**src/rtl/window_cmd_arbiter.sv**
```systemverilog
// window_cmd_arbiter: conditions the driver, passenger and remote window
// commands (sync, debounce, stuck and conflict masking), arbitrates them by
// fixed priority and turns the winner into single-cycle start/stop pulses
// for the window motor controller. INM feedback tracks the motion.
module window_cmd_arbiter #(
    parameter logic [15:0] DEBOUNCE    = 16'd20,
    parameter logic [15:0] ACK_TIMEOUT = 16'd50,
    parameter logic [15:0] HOLDOFF     = 16'd100,
    parameter logic [15:0] STUCK_LIMIT = 16'd30000
) (
    input  logic       SYSCLK,
    input  logic       RST_N,
    input  logic       drv_up,
    input  logic       drv_down,
    input  logic       psg_up,
    input  logic       psg_down,
    input  logic       rmt_close,
    input  logic       child_lock,
    input  logic [1:0] INM,
    output logic       s_c_up,
    output logic       s_c_down,
    output logic [1:0] grant,
    output logic       busy,
    output logic       fault_stuck
);
    // Valid/ready does not apply here: every command is a one-cycle pulse
    // that the motor controller must accept, and INM is the only feedback.

    typedef enum logic [2:0] {
        ST_IDLE, ST_WAIT_ACK, ST_ACTIVE, ST_STOP_WAIT, ST_HOLDOFF
    } state_t;

    localparam logic [1:0] G_NONE = 2'b00;
    localparam logic [1:0] G_DRV  = 2'b01;
    localparam logic [1:0] G_RMT  = 2'b10;
    localparam logic [1:0] G_PSG  = 2'b11;

    // Raw input bit order: 0 drv_up, 1 drv_down, 2 psg_up, 3 psg_down, 4 rmt_close
    logic [4:0]  raw, cond, rise, stuck;
    logic [4:0]  sync1_q, sync1_d, sync2_q, sync2_d;
    logic [4:0]  deb_q, deb_d, deb_prev_q, deb_prev_d, evt_q, evt_d;
    logic [15:0] deb_cnt_q [5];
    logic [15:0] deb_cnt_d [5];
    logic [15:0] stuck_cnt_q [5];
    logic [15:0] stuck_cnt_d [5];
    logic        drv_inv_q, drv_inv_d, psg_inv_q, psg_inv_d;
    logic        drv_block, psg_block, rmt_block;

    state_t      state_q, state_d;
    logic [15:0] tmr_q, tmr_d;
    logic        dir_q, dir_d;              // 0 = up/close, 1 = down/open
    logic [1:0]  grant_q, grant_d;
    logic        s_c_up_q, s_c_up_d, s_c_down_q, s_c_down_d;
    logic        busy_q, busy_d, fault_stuck_q, fault_stuck_d;

    logic        ev_drv, ev_rmt, ev_psg, any_ev, stop_req, inm_match;
    logic        ack_done, hold_done;
    logic [1:0]  win_grant;
    logic        win_dir;

    function automatic logic [15:0] sat_inc(input logic [15:0] v);
        return (v == 16'hFFFF) ? v : v + 16'd1;
    endfunction

    assign raw = {rmt_close, psg_down, psg_up, drv_down, drv_up};

    // Input conditioning: synchronize, debounce, stuck counting, conflict masks, press events
    always_comb begin
        sync1_d    = raw;
        sync2_d    = sync1_q;
        cond       = sync2_q & ~{1'b0, child_lock, child_lock, 2'b00};
        deb_d      = deb_q;
        deb_prev_d = deb_q;
        for (int i = 0; i < 5; i++) begin
            deb_cnt_d[i] = 16'd0;
            if (cond[i] != deb_q[i]) begin
                if (deb_cnt_q[i] >= DEBOUNCE - 16'd1) deb_d[i] = cond[i];
                else deb_cnt_d[i] = sat_inc(deb_cnt_q[i]);
            end
            stuck_cnt_d[i] = deb_q[i] ? sat_inc(stuck_cnt_q[i]) : 16'd0;
            stuck[i]       = (stuck_cnt_q[i] >= STUCK_LIMIT);
        end
        // A source with both directions held stays invalid until both are released
        drv_inv_d = (deb_q[0] & deb_q[1]) | (drv_inv_q & (deb_q[0] | deb_q[1]));
        psg_inv_d = (deb_q[2] & deb_q[3]) | (psg_inv_q & (deb_q[2] | deb_q[3]));
        drv_block = drv_inv_d | stuck[0] | stuck[1];
        psg_block = psg_inv_d | stuck[2] | stuck[3];
        rmt_block = stuck[4];
        rise      = deb_q & ~deb_prev_q;
        evt_d     = rise & ~{rmt_block, psg_block, psg_block, drv_block, drv_block};
        fault_stuck_d = |stuck;
    end

    // Conditioning registers
    always_ff @(posedge SYSCLK or negedge RST_N) begin
        if (!RST_N) begin
            sync1_q <= '0; sync2_q <= '0; deb_q <= '0; deb_prev_q <= '0; evt_q <= '0;
            drv_inv_q <= 1'b0; psg_inv_q <= 1'b0; fault_stuck_q <= 1'b0;
            for (int i = 0; i < 5; i++) begin
                deb_cnt_q[i]   <= 16'd0;
                stuck_cnt_q[i] <= 16'd0;
            end
        end else begin
            sync1_q <= sync1_d; sync2_q <= sync2_d; deb_q <= deb_d;
            deb_prev_q <= deb_prev_d; evt_q <= evt_d;
            drv_inv_q <= drv_inv_d; psg_inv_q <= psg_inv_d; fault_stuck_q <= fault_stuck_d;
            for (int i = 0; i < 5; i++) begin
                deb_cnt_q[i]   <= deb_cnt_d[i];
                stuck_cnt_q[i] <= stuck_cnt_d[i];
            end
        end
    end

    // Arbitration and next-state decision
    always_comb begin
        ev_drv    = evt_q[0] | evt_q[1];
        ev_rmt    = evt_q[4];
        ev_psg    = evt_q[2] | evt_q[3];
        any_ev    = ev_drv | ev_rmt | ev_psg;
        win_grant = G_NONE;
        win_dir   = 1'b0;
        if (ev_drv) begin
            win_grant = G_DRV;
            win_dir   = ~evt_q[0];
        end else if (ev_rmt) begin
            win_grant = G_RMT;
            win_dir   = 1'b0;
        end else if (ev_psg) begin
            win_grant = G_PSG;
            win_dir   = ~evt_q[2];
        end
        // Stop is accepted from the owner or anything that outranks it
        case (grant_q)
            G_DRV:   stop_req = ev_drv;
            G_RMT:   stop_req = ev_drv | ev_rmt;
            G_PSG:   stop_req = any_ev;
            default: stop_req = 1'b0;
        endcase
        inm_match = dir_q ? (INM == 2'b10) : (INM == 2'b01);
        ack_done  = (tmr_q >= ACK_TIMEOUT - 16'd1);
        hold_done = (tmr_q >= HOLDOFF - 16'd1);
        state_d   = state_q;
        case (state_q)
            ST_IDLE:      if (any_ev) state_d = ST_WAIT_ACK;
            ST_WAIT_ACK:  if (inm_match) state_d = ST_ACTIVE;
                          else if (ack_done) state_d = ST_HOLDOFF;
            ST_ACTIVE:    if (INM == 2'b00) state_d = ST_HOLDOFF;
                          else if (stop_req) state_d = ST_STOP_WAIT;
            ST_STOP_WAIT: if ((INM == 2'b00) || ack_done) state_d = ST_HOLDOFF;
            ST_HOLDOFF:   if (hold_done) state_d = ST_IDLE;
            default:      state_d = ST_IDLE;
        endcase
    end

    // Output decode: pulses, grant, direction and timer derived from the transition
    always_comb begin
        s_c_up_d   = 1'b0;
        s_c_down_d = 1'b0;
        grant_d    = grant_q;
        dir_d      = dir_q;
        busy_d     = (state_q != ST_IDLE);
        tmr_d      = (state_d != state_q) ? 16'd0 : sat_inc(tmr_q);
        if (state_q == ST_IDLE && state_d == ST_WAIT_ACK) begin
            grant_d    = win_grant;
            dir_d      = win_dir;
            s_c_up_d   = ~win_dir;
            s_c_down_d = win_dir;
        end
        if (state_q == ST_ACTIVE && state_d == ST_STOP_WAIT) begin
            s_c_up_d   = ~dir_q;
            s_c_down_d = dir_q;
        end
        if (state_d == ST_HOLDOFF) grant_d = G_NONE;
    end

    // State and registered outputs
    always_ff @(posedge SYSCLK or negedge RST_N) begin
        if (!RST_N) begin
            state_q <= ST_IDLE; tmr_q <= 16'd0; dir_q <= 1'b0; grant_q <= G_NONE;
            s_c_up_q <= 1'b0; s_c_down_q <= 1'b0; busy_q <= 1'b0;
        end else begin
            state_q <= state_d; tmr_q <= tmr_d; dir_q <= dir_d; grant_q <= grant_d;
            s_c_up_q <= s_c_up_d; s_c_down_q <= s_c_down_d; busy_q <= busy_d;
        end
    end

    assign s_c_up      = s_c_up_q;
    assign s_c_down    = s_c_down_q;
    assign grant       = grant_q;
    assign busy        = busy_q;
    assign fault_stuck = fault_stuck_q;
endmodule

```
**config.mk**
```make
export PLATFORM = asap7
export DESIGN_NAME = window_cmd_arbiter
export DESIGN_NICKNAME = d
export VERILOG_FILES = /design/src/rtl/window_cmd_arbiter.sv
export SDC_FILE = /design/constraint.sdc
export NUM_CORES = 1
export LEC_CHECK = 0
export ABC_AREA = 1
export BUFFER_PORTS_ARGS = -buffer_cell BUFx4_ASAP7_75t_R
export CAP_MARGIN = 20
export CORE_MARGIN = 2.5
export CORE_UTILIZATION = 62
export CORNER = WC
export CTS_CLUSTER_DIAMETER = 10
export DETAILED_ROUTE_END_ITERATION = 8
export GPL_ROUTABILITY_DRIVEN = 0
export PLACE_DENSITY = 0.81
export SLEW_MARGIN = 20
export SYNTH_ARGS = -nofsm -noshare
export SYNTH_HDL_FRONTEND = slang
export SYNTH_SLANG_ARGS = --single-unit
```
**constraint.sdc**
```tcl
# times in ps, capacitances in fF
create_clock -name SYSCLK -period 630 [get_ports SYSCLK]
set_input_delay 31.5 -clock SYSCLK [delete_from_list [all_inputs] [get_ports SYSCLK]]
set_output_delay 31.5 -clock SYSCLK [all_outputs]
set_load 5 [all_outputs]
```
==> results of run 1 <==
==> synth_stat cells (all sizes together) (19+ instances only) <==
cell type	count
NAND2	98
AOI21	47
BUF	21
INV	135
AND2	37
OR3	20
OAI21	39
OA21	27
AO21	36
NOR2	92
NAND3	19
XOR2	40
AND3	36
DFFASRHQN	158
==> worst paths after layout <==
| check | startpoint | to | slack [ps] | depth (start not counted) |
|---|---|---|---|---|
| hold / removal | child_lock | deb_prev_d[3] | 16 | 5 |
| min in group asynchronous | RST_N | deb_prev_d[1] | 19 | 5 |
| setup reg to reg | stuck_cnt_q[36] | stuck_cnt_q[33] | 126 | 8 |
| setup / recovery | stuck_cnt_q[36] | stuck_cnt_q[33] | 126 | 8 |
| max in group asynchronous | RST_N | s_c_down | 534 | 5 |
| hold reg to reg | sync1_q[1] | sync2_q[1] | 68 | 1 |
==> layer usage <==
metal | routed length [um] | part of all wire
M7 | 0 | 0
M3 | 893 | 0.52
M4 | 105 | 0.061
M6 | 0 | 0
M5 | 28 | 0.016
M2 | 682 | 0.40
==> registers in the layout (all words and copies together) (netlist names), 2 cells and up <==
signal       cells
deb_cnt_q       25
deb_prev_d       5
deb_prev_q       5
evt_q            5
grant            2
state_q          3
stuck_cnt_q     80
sync1_q          5
sync2_q          5
tmr_q           16
==> cells in the final DEF (no fill, tap or decap), types with 34 or more instances in the layout <==
cell type    synthesis  routed
AO21x1              36      36
XOR2x2              40      40
AOI21x1             47      47
INVx1              130     130
NOR2x1              78      78
AND3x1              34      34
AND2x2              37      37
OAI21x1             39      39
DFFASRHQNx1        158     158
BUFx2                9      36
TIEHIx1              1     158
NAND2x1             75      75
==> cells by family after synthesis <==
family / count (synthesis) / synth area share
AOI/OAI and AO/OA: 167 / 0.146
and+or+nand+nor: 315 / 0.249
xor gates and xnor gates: 55 / 0.0690
adders and majority gates: 2 / 0.00205
other: 1 / 0.000342
buffers and inverters: 156 / 0.0647
DFF: 158 / 0.469
==> power breakdown <==
group          switching (W)  total (W)  internal, W
Clock              0.0000854   0.000197     0.000111
Combinational      0.0000437  0.0000699    0.0000251
Sequential        0.00000792   0.000153     0.000145
Total               0.000137   0.000420     0.000281
==> through the flow <==
| stage | instances | hold slack, ps | power [W] | instance area, um2 |
|---|---|---|---|---|
| after floorplan | 1011 | 3.25 | 0.000216 | 135 |
| final | 1177 | 15.6 | 0.000420 | 145 |
| after detailed placement | 1118 | 50.1 | 0.000224 | 138 |
| after CTS | 1176 | 0.272 | 0.000423 | 145 |
| after global routing | 1177 | 6.25 | 0.000436 | 145 |
| after global placement | 1116 | 50.1 | 0.000223 | 138 |
==> cell type report <==
cell class                      count  area (um2)
Clock buffer                       23        4.20
Clock inverter                      7       0.656
Fill cell                        1032        56.0
Inverter                          135        5.98
Multi-Input combinational cell    539        59.5
Sequential cell                   158        59.9
Tap cell                          104        3.03
Tie cell                          158        6.91
Timing Repair Buffer               53        4.65
==> worst min-delay path, delay by kind of cell <==
family	cells	cell delay, ps
AOI/OAI and AO/OA	1	36
buffers and inverters	3	79
and+or+nand+nor	1	16
==> impl_metrics.py, run 1 <==
metrics = {
    "critical_path": {
        "worstPathArrival_ps": 597,
        "cp_num_buf_inv": 2,
        "crit_top_cell": "OR3x1",
        "slowest_stage": "DFFASRHQNx1",
        "start_kind": "flop",
        "cp-end-kind": "flop",
        "crit_fanout": 7,
        "cpLargestDelayFamily": "simple AND/OR/NAND/NOR gates",
        "worst_path_largest_cell_delay_ps": 112,
        "crit_chain": "NOR2x1 > AND3x1 > NAND2x1 > OR3x1 > OR3x1 > BUFx6f > BUFx4f > OAI21x1",
        "crit_type": "flop to flop",
        "cp.required_ps": 723,
    },
    "drt": {
        "avgRoutedWirePerCell_um": 1.45,
        "drt_pre_antenna_iters": 4,
        "ant_nets": 0,
        "avgViaCountPerCell": 6.23,
        "drt_wl_total_mm": 1.71,
        "dr.first_iter.drc_count": 119,
        "vias": 7331,
        "remaining_drc_errors": 0,
    },
    "logic_synthesis": {
        "yosysSeqAreaShare": 0.469,
        "avgSynthCellArea_um2": 0.150,
        "synthTopCellsByArea": "DFFASRHQNx1 47%, NOR2x1 5.3%, NAND2x1 5.1%",
        "synth_top_flop_cell": "DFFASRHQNx1",
        "postSynth.asyncResetShare": 1.00,
        "yosysTopAreaCell": "DFFASRHQNx1",
        "ys_seq_elements": 158,
        "synth_top_area_share": 0.469,
        "netlist_area_um2": 128,
        "yosysWarningCount": 1,
        "syn-instance-count": 854,
        "yosysUniqueCellTypes": 38,
    },
    "finish": {
        "area_delta_synth_final_pct": 13.4,
        "final_core_util": 0.721,
        "drive_gt1_frac": 0.251,
        "final_nets": 1072,
        "diodes": 0,
    },
    "global_route": {
        "busiest_layer": "M2",
        "grt_first_pass_wirelength_mm": 2.99,
        "grt_util_m3": 0.124,
        "grt_usage": 0.0589,
        "use_m4": 0.0162,
        "grt_overflow": 0,
        "grt_pass1_vias": 7003,
        "grt_max_degree": 83,
        "m2_usage": 0.131,
    },
    "floorplanning": {
        "die_h_um": 19.4,
        "die_w_um": 19.4,
        "initial_core_util": 0.636,
        "core_um2": 201,
        "pin_count": 16,
        "die_area_um2": 375,
        "rows": 52,
    },
    "sta": {
        "rsz0062_at_grt": "false",
        "fin_crit_sh": 0.800,
        "finalHoldViolCount": 0,
        "worstMarginPinSlew_ps": 226,
        "maxSlewViolCount": 0,
        "skew_ps": 9.04,
        "min_period_ps": 504,
        "fmax_mhz": 1980,
        "maxSlewHeadroom": 0.293,
        "finalSetupTns_ps": 0,
        "setup_viol": 0,
        "setup_slack_ps": 126,
    },
    "cts": {
        "cts_max_path_buffers": 2,
        "cts_made_buffers": 17,
        "numClockSinks": 158,
        "cts_root_buf": "BUFx4",
        "postCtsSetupRepairBufs": 0,
        "ctsHoldBuffers": 28,
        "h-tree-depth": 4,
        "clkLatencyLatePin_ps": 124,
        "cts_tree": "built",
        "clk_pin_slew_ps": 23,
    },
    "placed_design": {
        "hpwl_mm": 1.22,
        "pre_cts_ws_ps": 123,
        "portBuffers": 15,
    },
    "min_path": {
        "hp-class": "input pin to flop",
    },
    "power": {
        "vdd_ir_drop_max_uv": 1780,
        "leakage_nw": 1470,
        "powerDensity_nw_per_um2": 2900,
    },
    "run": {
        "cap_violations": 0,
    },
    "outcome": {
        "status": "finished, final reports clean",
    },
}
(Power assumes the default switching activity.)
==> run 2, diff against run 1 <==
--- a/config.mk
+++ b/config.mk
@@ -9,12 +9,12 @@
 export BUFFER_PORTS_ARGS = -buffer_cell BUFx4_ASAP7_75t_R
 export CAP_MARGIN = 20
 export CORE_MARGIN = 2.5
-export CORE_UTILIZATION = 62
+export CORE_UTILIZATION = 56
 export CORNER = WC
 export CTS_CLUSTER_DIAMETER = 10
 export DETAILED_ROUTE_END_ITERATION = 8
 export GPL_ROUTABILITY_DRIVEN = 0
-export PLACE_DENSITY = 0.81
+export PLACE_DENSITY = 0.77
 export SLEW_MARGIN = 20
 export SYNTH_ARGS = -nofsm -noshare
 export SYNTH_HDL_FRONTEND = slang
==> constraint.sdc (replaced) <==
# times in ps, capacitances in fF
create_clock -name SYSCLK -period 430 [get_ports SYSCLK]
set_input_delay 21.5 -clock SYSCLK [delete_from_list [all_inputs] [get_ports SYSCLK]]
set_output_delay 21.5 -clock SYSCLK [all_outputs]
set_load 5 [all_outputs]
==> impl_metrics.py, run 2 (synthesized netlist as in run 1, its figures left out) <==
metrics = {
    "cts": {
        "clkLatencyLatePin_ps": 126,
        "cts_tree": "built",
        "cts_max_path_buffers": 2,
        "h-tree-depth": 4,
        "cts_made_buffers": 17,
        "cts_root_buf": "BUFx4",
        "numClockSinks": 158,
        "clk_pin_slew_ps": 25,
    },
    "finish": {
        "diodes": 0,
        "final_nets": 1157,
        "drive_gt1_frac": 0.310,
        "regMostFlops": "stuck_cnt_q",
        "top_regs": "stuck_cnt_q: 80 flops, deb_cnt_q: 25 flops, tmr_q: 16 flops",
        "final_cell_mix": "158 x DFFASRHQNx1, 158 x TIEHIx1, 130 x INVx1, 97 x BUFx2, 78 x NOR2x1",
        "largest_reg_flops": 80,
        "final_core_util": 0.686,
        "area_delta_synth_final_pct": 19.7,
    },
    "critical_path": {
        "cp.depth": 9,
        "crit_type": "flop to flop",
        "cp-end-kind": "flop",
        "crit_start": "stuck_cnt_q[50]",
        "cp.required_ps": 521,
        "reg2reg_depth": 9,
        "crit_top_cell": "NAND2x2",
        "worstPathArrival_ps": 512,
        "timing.rr.start": "stuck_cnt_q[50]",
        "start_kind": "flop",
        "crit_fanout": 8,
        "cpLargestDelayFamily": "simple AND/OR/NAND/NOR gates",
        "cp_num_buf_inv": 1,
        "slowest_stage": "DFFASRHQNx1",
        "crit_chain": "NOR2x1 > NAND3x2 > NOR2x2 > NAND2x2 > NOR2x2 > NAND2x2 > OR4x1 > BUFx6f > NAND2x2",
        "worst_path_largest_cell_delay_ps": 99,
        "crit_end": "stuck_cnt_q[62]",
        "r2r-end": "stuck_cnt_q[62]",
        "worst-r2r-setup-slack_ps": 10,
    },
    "floorplanning": {
        "rows": 55,
        "pin_count": 16,
        "die_w_um": 20.1,
        "die_h_um": 20.1,
        "core_um2": 223,
        "die_area_um2": 404,
        "initial_core_util": 0.573,
    },
    "placed_design": {
        "pre_cts_ws_ps": -4.54,
        "portBuffers": 15,
        "hpwl_mm": 1.33,
    },
    "sta": {
        "rsz0062_at_grt": "true",
        "worstMarginPinSlew_ps": 173,
        "maxSlewViolCount": 0,
        "setup_slack_ps": 9.70,
        "whs_ps": 12.1,
        "maxSlewHeadroom": 0.459,
        "fin_crit_sh": 0.977,
        "fmax_mhz": 2380,
        "skew_ps": 9.01,
        "min_period_ps": 420,
        "setup_viol": 0,
        "finalSetupTns_ps": 0,
        "finalHoldViolCount": 0,
    },
    "drt": {
        "dr.first_iter.drc_count": 168,
        "drt_wl_total_mm": 1.84,
        "avgRoutedWirePerCell_um": 1.45,
        "avgViaCountPerCell": 6.11,
        "drt_pre_antenna_iters": 4,
        "vias": 7760,
        "ant_nets": 0,
        "remaining_drc_errors": 0,
    },
    "outcome": {
        "status": "finished, final reports clean",
    },
    "min_path": {
        "hp-class": "input pin to flop",
    },
    "global_route": {
        "grt_usage": 0.0563,
        "grt_pass1_vias": 7287,
        "grt_first_pass_wirelength_mm": 3.15,
        "grt_max_degree": 56,
        "grt_overflow": 0,
    },
    "power": {
        "leakage_nw": 1650,
        "vdd_ir_drop_max_uv": 3820,
        "powerDensity_nw_per_um2": 4220,
    },
    "run": {
        "cap_violations": 0,
    },
}
==> run 2: where the power goes <==
group	internal, W	leakage [nW]	switching, W
combinational	0.0000536	1260	0.0000727
clock	0.000157	99.3	0.000139
sequential	0.000212	295	0.00000911
total	0.000422	1650	0.000221
==> run 2: worst reg2reg max path, stage by stage, from the launching register on <==
cell         delay, ps
DFFASRHQNx1         99
NOR2x1              39
NAND3x2             25
NOR2x2              24
NAND2x2             21
NOR2x2              26
NAND2x2             18
OR4x1               67
BUFx6f              48
NAND2x2             22
==> run 2: cell type report <==
| class | count | area [um2] |
|---|---|---|
| timing repair buffer | 136 | 11.3 |
| fill | 1146 | 70.1 |
| clock inverter | 13 | 1.52 |
| tie | 158 | 6.91 |
| sequential | 158 | 59.9 |
| multi-input combinational | 541 | 60.3 |
| inverter | 135 | 5.98 |
| tap | 110 | 3.21 |
| clock buffer | 19 | 3.75 |
==> run 2: worst min path at each step <==
stage	to	slack (ps)	cells past startpoint	start
floorplan	busy	-7	0	RST_N
global placement	sync1_q[0]	40	1	drv_up
detailed placement	sync1_q[0]	40	1	drv_up
CTS	deb_prev_d[2]	1	5	child_lock
global route	sync1_q[0]	4	5	drv_up
finish	sync1_q[1]	12	5	drv_down
==> run 2: timing repair <==
action / CTS / global route
hold buffers: 32 / 1
hold endpoints to repair: 107 / 2
cloned: 0 / 2
pin swaps: 1 / 15
setup buffers: 2 / 22
endpoints found under the setup margin: 15 / 41
==> run 2: per-stage QoR <==
stage	instance area, um2	total power (W)	std cells
after global placement	142	0.000330	1179
after floorplan	135	0.000316	1011
after CTS	150	0.000641	1245
final	153	0.000645	1270
after detailed placement	142	0.000332	1179
after global routing	153	0.000669	1270
==> run 2: metal layers <==
metal	wire length, um	track usage	vias up
M7	0	0	-
M2	715	0.125	4370
M1	-	-	3115
M4	123	0.0158	17
M3	973	0.119	258
M6	0	0	0
M5	29	0.0134	0
==> run 3, diff against run 2 <==
--- a/config.mk
+++ b/config.mk
@@ -15,6 +15,7 @@
 export DETAILED_ROUTE_END_ITERATION = 8
 export GPL_ROUTABILITY_DRIVEN = 0
 export PLACE_DENSITY = 0.77
+export RECOVER_POWER = 50
 export SLEW_MARGIN = 20
 export SYNTH_ARGS = -nofsm -noshare
 export SYNTH_HDL_FRONTEND = slang
==> impl_metrics.py, run 3 (synthesized netlist as in run 1, its figures left out) <==
metrics = {
    "outcome": {
        "status": "complete, but fails checks",
        "violations": "max-slew violations",
    },
    "critical_path": {
        "cp-end-kind": "flop",
        "crit_type": "flop to flop",
        "timing.rr.start": "stuck_cnt_q[50]",
        "crit_chain": "NOR2x1 > NAND3x2 > NOR2x2 > NAND2x2 > NOR2x2 > NAND2x2 > OR4x1 > BUFx6f > NAND2x2",
        "worst-r2r-setup-slack_ps": 10,
        "crit_fanout": 8,
        "r2r-end": "stuck_cnt_q[62]",
        "worst_path_largest_cell_delay_ps": 99,
        "slowest_stage": "DFFASRHQNx1",
        "cpLargestDelayFamily": "simple AND/OR/NAND/NOR gates",
        "reg2reg_depth": 9,
        "crit_top_cell": "NAND2x2",
        "cp_num_buf_inv": 1,
        "start_kind": "flop",
        "cp.required_ps": 521,
        "worstPathArrival_ps": 512,
    },
    "cts": {
        "numClockSinks": 158,
        "h-tree-depth": 4,
        "cts_tree": "built",
        "cts_made_buffers": 17,
        "clk_pin_slew_ps": 25,
        "clkLatencyLatePin_ps": 125,
        "cts_max_path_buffers": 2,
        "cts_root_buf": "BUFx4",
    },
    "drt": {
        "vias": 7782,
        "avgViaCountPerCell": 6.13,
        "drt_pre_antenna_iters": 4,
        "ant_nets": 0,
        "dr.first_iter.drc_count": 180,
        "avgRoutedWirePerCell_um": 1.45,
        "remaining_drc_errors": 0,
        "drt_wl_total_mm": 1.84,
    },
    "finish": {
        "largest_reg_flops": 80,
        "top_regs": "stuck_cnt_q: 80 flops, deb_cnt_q: 25 flops, tmr_q: 16 flops",
        "final_cell_mix": "158 x DFFASRHQNx1, 158 x TIEHIx1, 130 x INVx1, 102 x BUFx2, 78 x NOR2x1",
        "regMostFlops": "stuck_cnt_q",
        "n_fill_cell": 1148,
        "regArea_um2": 59.9,
        "multiInputGateArea_um2": 60.3,
        "final_nets": 1157,
        "area_delta_synth_final_pct": 19.4,
        "diodes": 0,
        "drive_gt1_frac": 0.310,
    },
    "min_path": {
        "worstHoldStart": "drv_down",
        "hp-class": "input pin to flop",
        "hold_path_depth": 5,
        "whs_endpoint": "sync1_q[1]",
    },
    "placed_design": {
        "portBuffers": 15,
        "hpwl_mm": 1.33,
    },
    "global_route": {
        "grt_usage": 0.0563,
        "grt_max_degree": 56,
        "grt_pass1_vias": 7287,
        "grt_first_pass_wirelength_mm": 3.15,
        "grt_overflow": 0,
    },
    "sta": {
        "maxSlewHeadroom": -0.155,
        "setup_viol": 0,
        "finalHoldViolCount": 0,
        "fin_crit_sh": 0.977,
        "fmax_mhz": 2380,
        "whs_ps": 12.2,
        "rsz0062_at_grt": "true",
        "min_period_ps": 420,
        "maxSlewViolCount": 56,
        "skew_ps": 9.02,
        "worstMarginPinSlew_ps": 370,
    },
    "floorplanning": {
        "pin_count": 16,
        "die_h_um": 20.1,
        "initial_core_util": 0.573,
        "core_um2": 223,
        "die_w_um": 20.1,
        "die_area_um2": 404,
        "rows": 55,
    },
    "power": {
        "power_w": 0.000644,
        "leakage_nw": 1640,
        "powerDensity_nw_per_um2": 4220,
        "vdd_ir_drop_max_uv": 3820,
    },
    "run": {
        "cap_violations": 0,
    },
}
run 3: layer usage:
layer	track usage	wire length [um]
M7	0	0
M6	0	0
M5	0.0134	29
M4	0.0158	123
M3	0.119	972
M2	0.125	716
run 3: final cells by class:
type | instances | share of cell area
flip-flops and latches | 158 | 0.393
multi-input cells | 541 | 0.395
well taps | 110 | 0.0210
inverters | 135 | 0.0392
repair buffers | 136 | 0.0719
clock buffers | 19 | 0.0246
clock inverters | 13 | 0.00994
tie cells | 158 | 0.0453
run 3: what timing repair did:
item / CTS / global route
setup endpoints to repair: 15 / 41
hold buffers: 32 / 1
setup buffers: 2 / 22
endpoints found under the hold margin: 107 / 2
pin swaps: 1 / 15
gates cloned: 0 / 2
run 3: power by group:
group | total (W) | switching [W] | internal [W]
Sequential | 0.000221 | 0.00000912 | 0.000212
Clock | 0.000296 | 0.000139 | 0.000157
Combinational | 0.000126 | 0.0000723 | 0.0000529
run 3: worst max path at each step:
stage | from | endpoint | cells after the start
final | stuck_cnt_q[50] | stuck_cnt_q[62] | 9
after global routing | state_q[2] | tmr_q[0] | 9
after CTS | stuck_cnt_q[50] | stuck_cnt_q[58] | 10
after detailed placement | state_q[0] | tmr_q[1] | 8
after global placement | state_q[1] | tmr_q[12] | 8
after floorplan | stuck_cnt_q[48] | stuck_cnt_q[53] | 10
run 3: through the flow:
stage           util  std cells  instance area [um2]  setup slack (ps)  setup TNS (ps)
2_1_floorplan      -       1011                  135             -26.8            -353
3_3_place_gp   0.639       1179                  142              2.99               0
3_5_place_dp   0.639       1179                  142             -4.54           -29.2
4_1_cts        0.675       1245                  150              1.69               0
5_1_grt        0.684       1270                  153             -2.20           -12.1
6_report       0.684       1270                  153              9.70               0
run 3: worst register-to-register path, delay by kind of cell (launching register included):
kind                   cells  stage delay, ps
AND/OR/NAND/NOR            8             241
buffers and inverters      1              48
flip-flops                 1              99
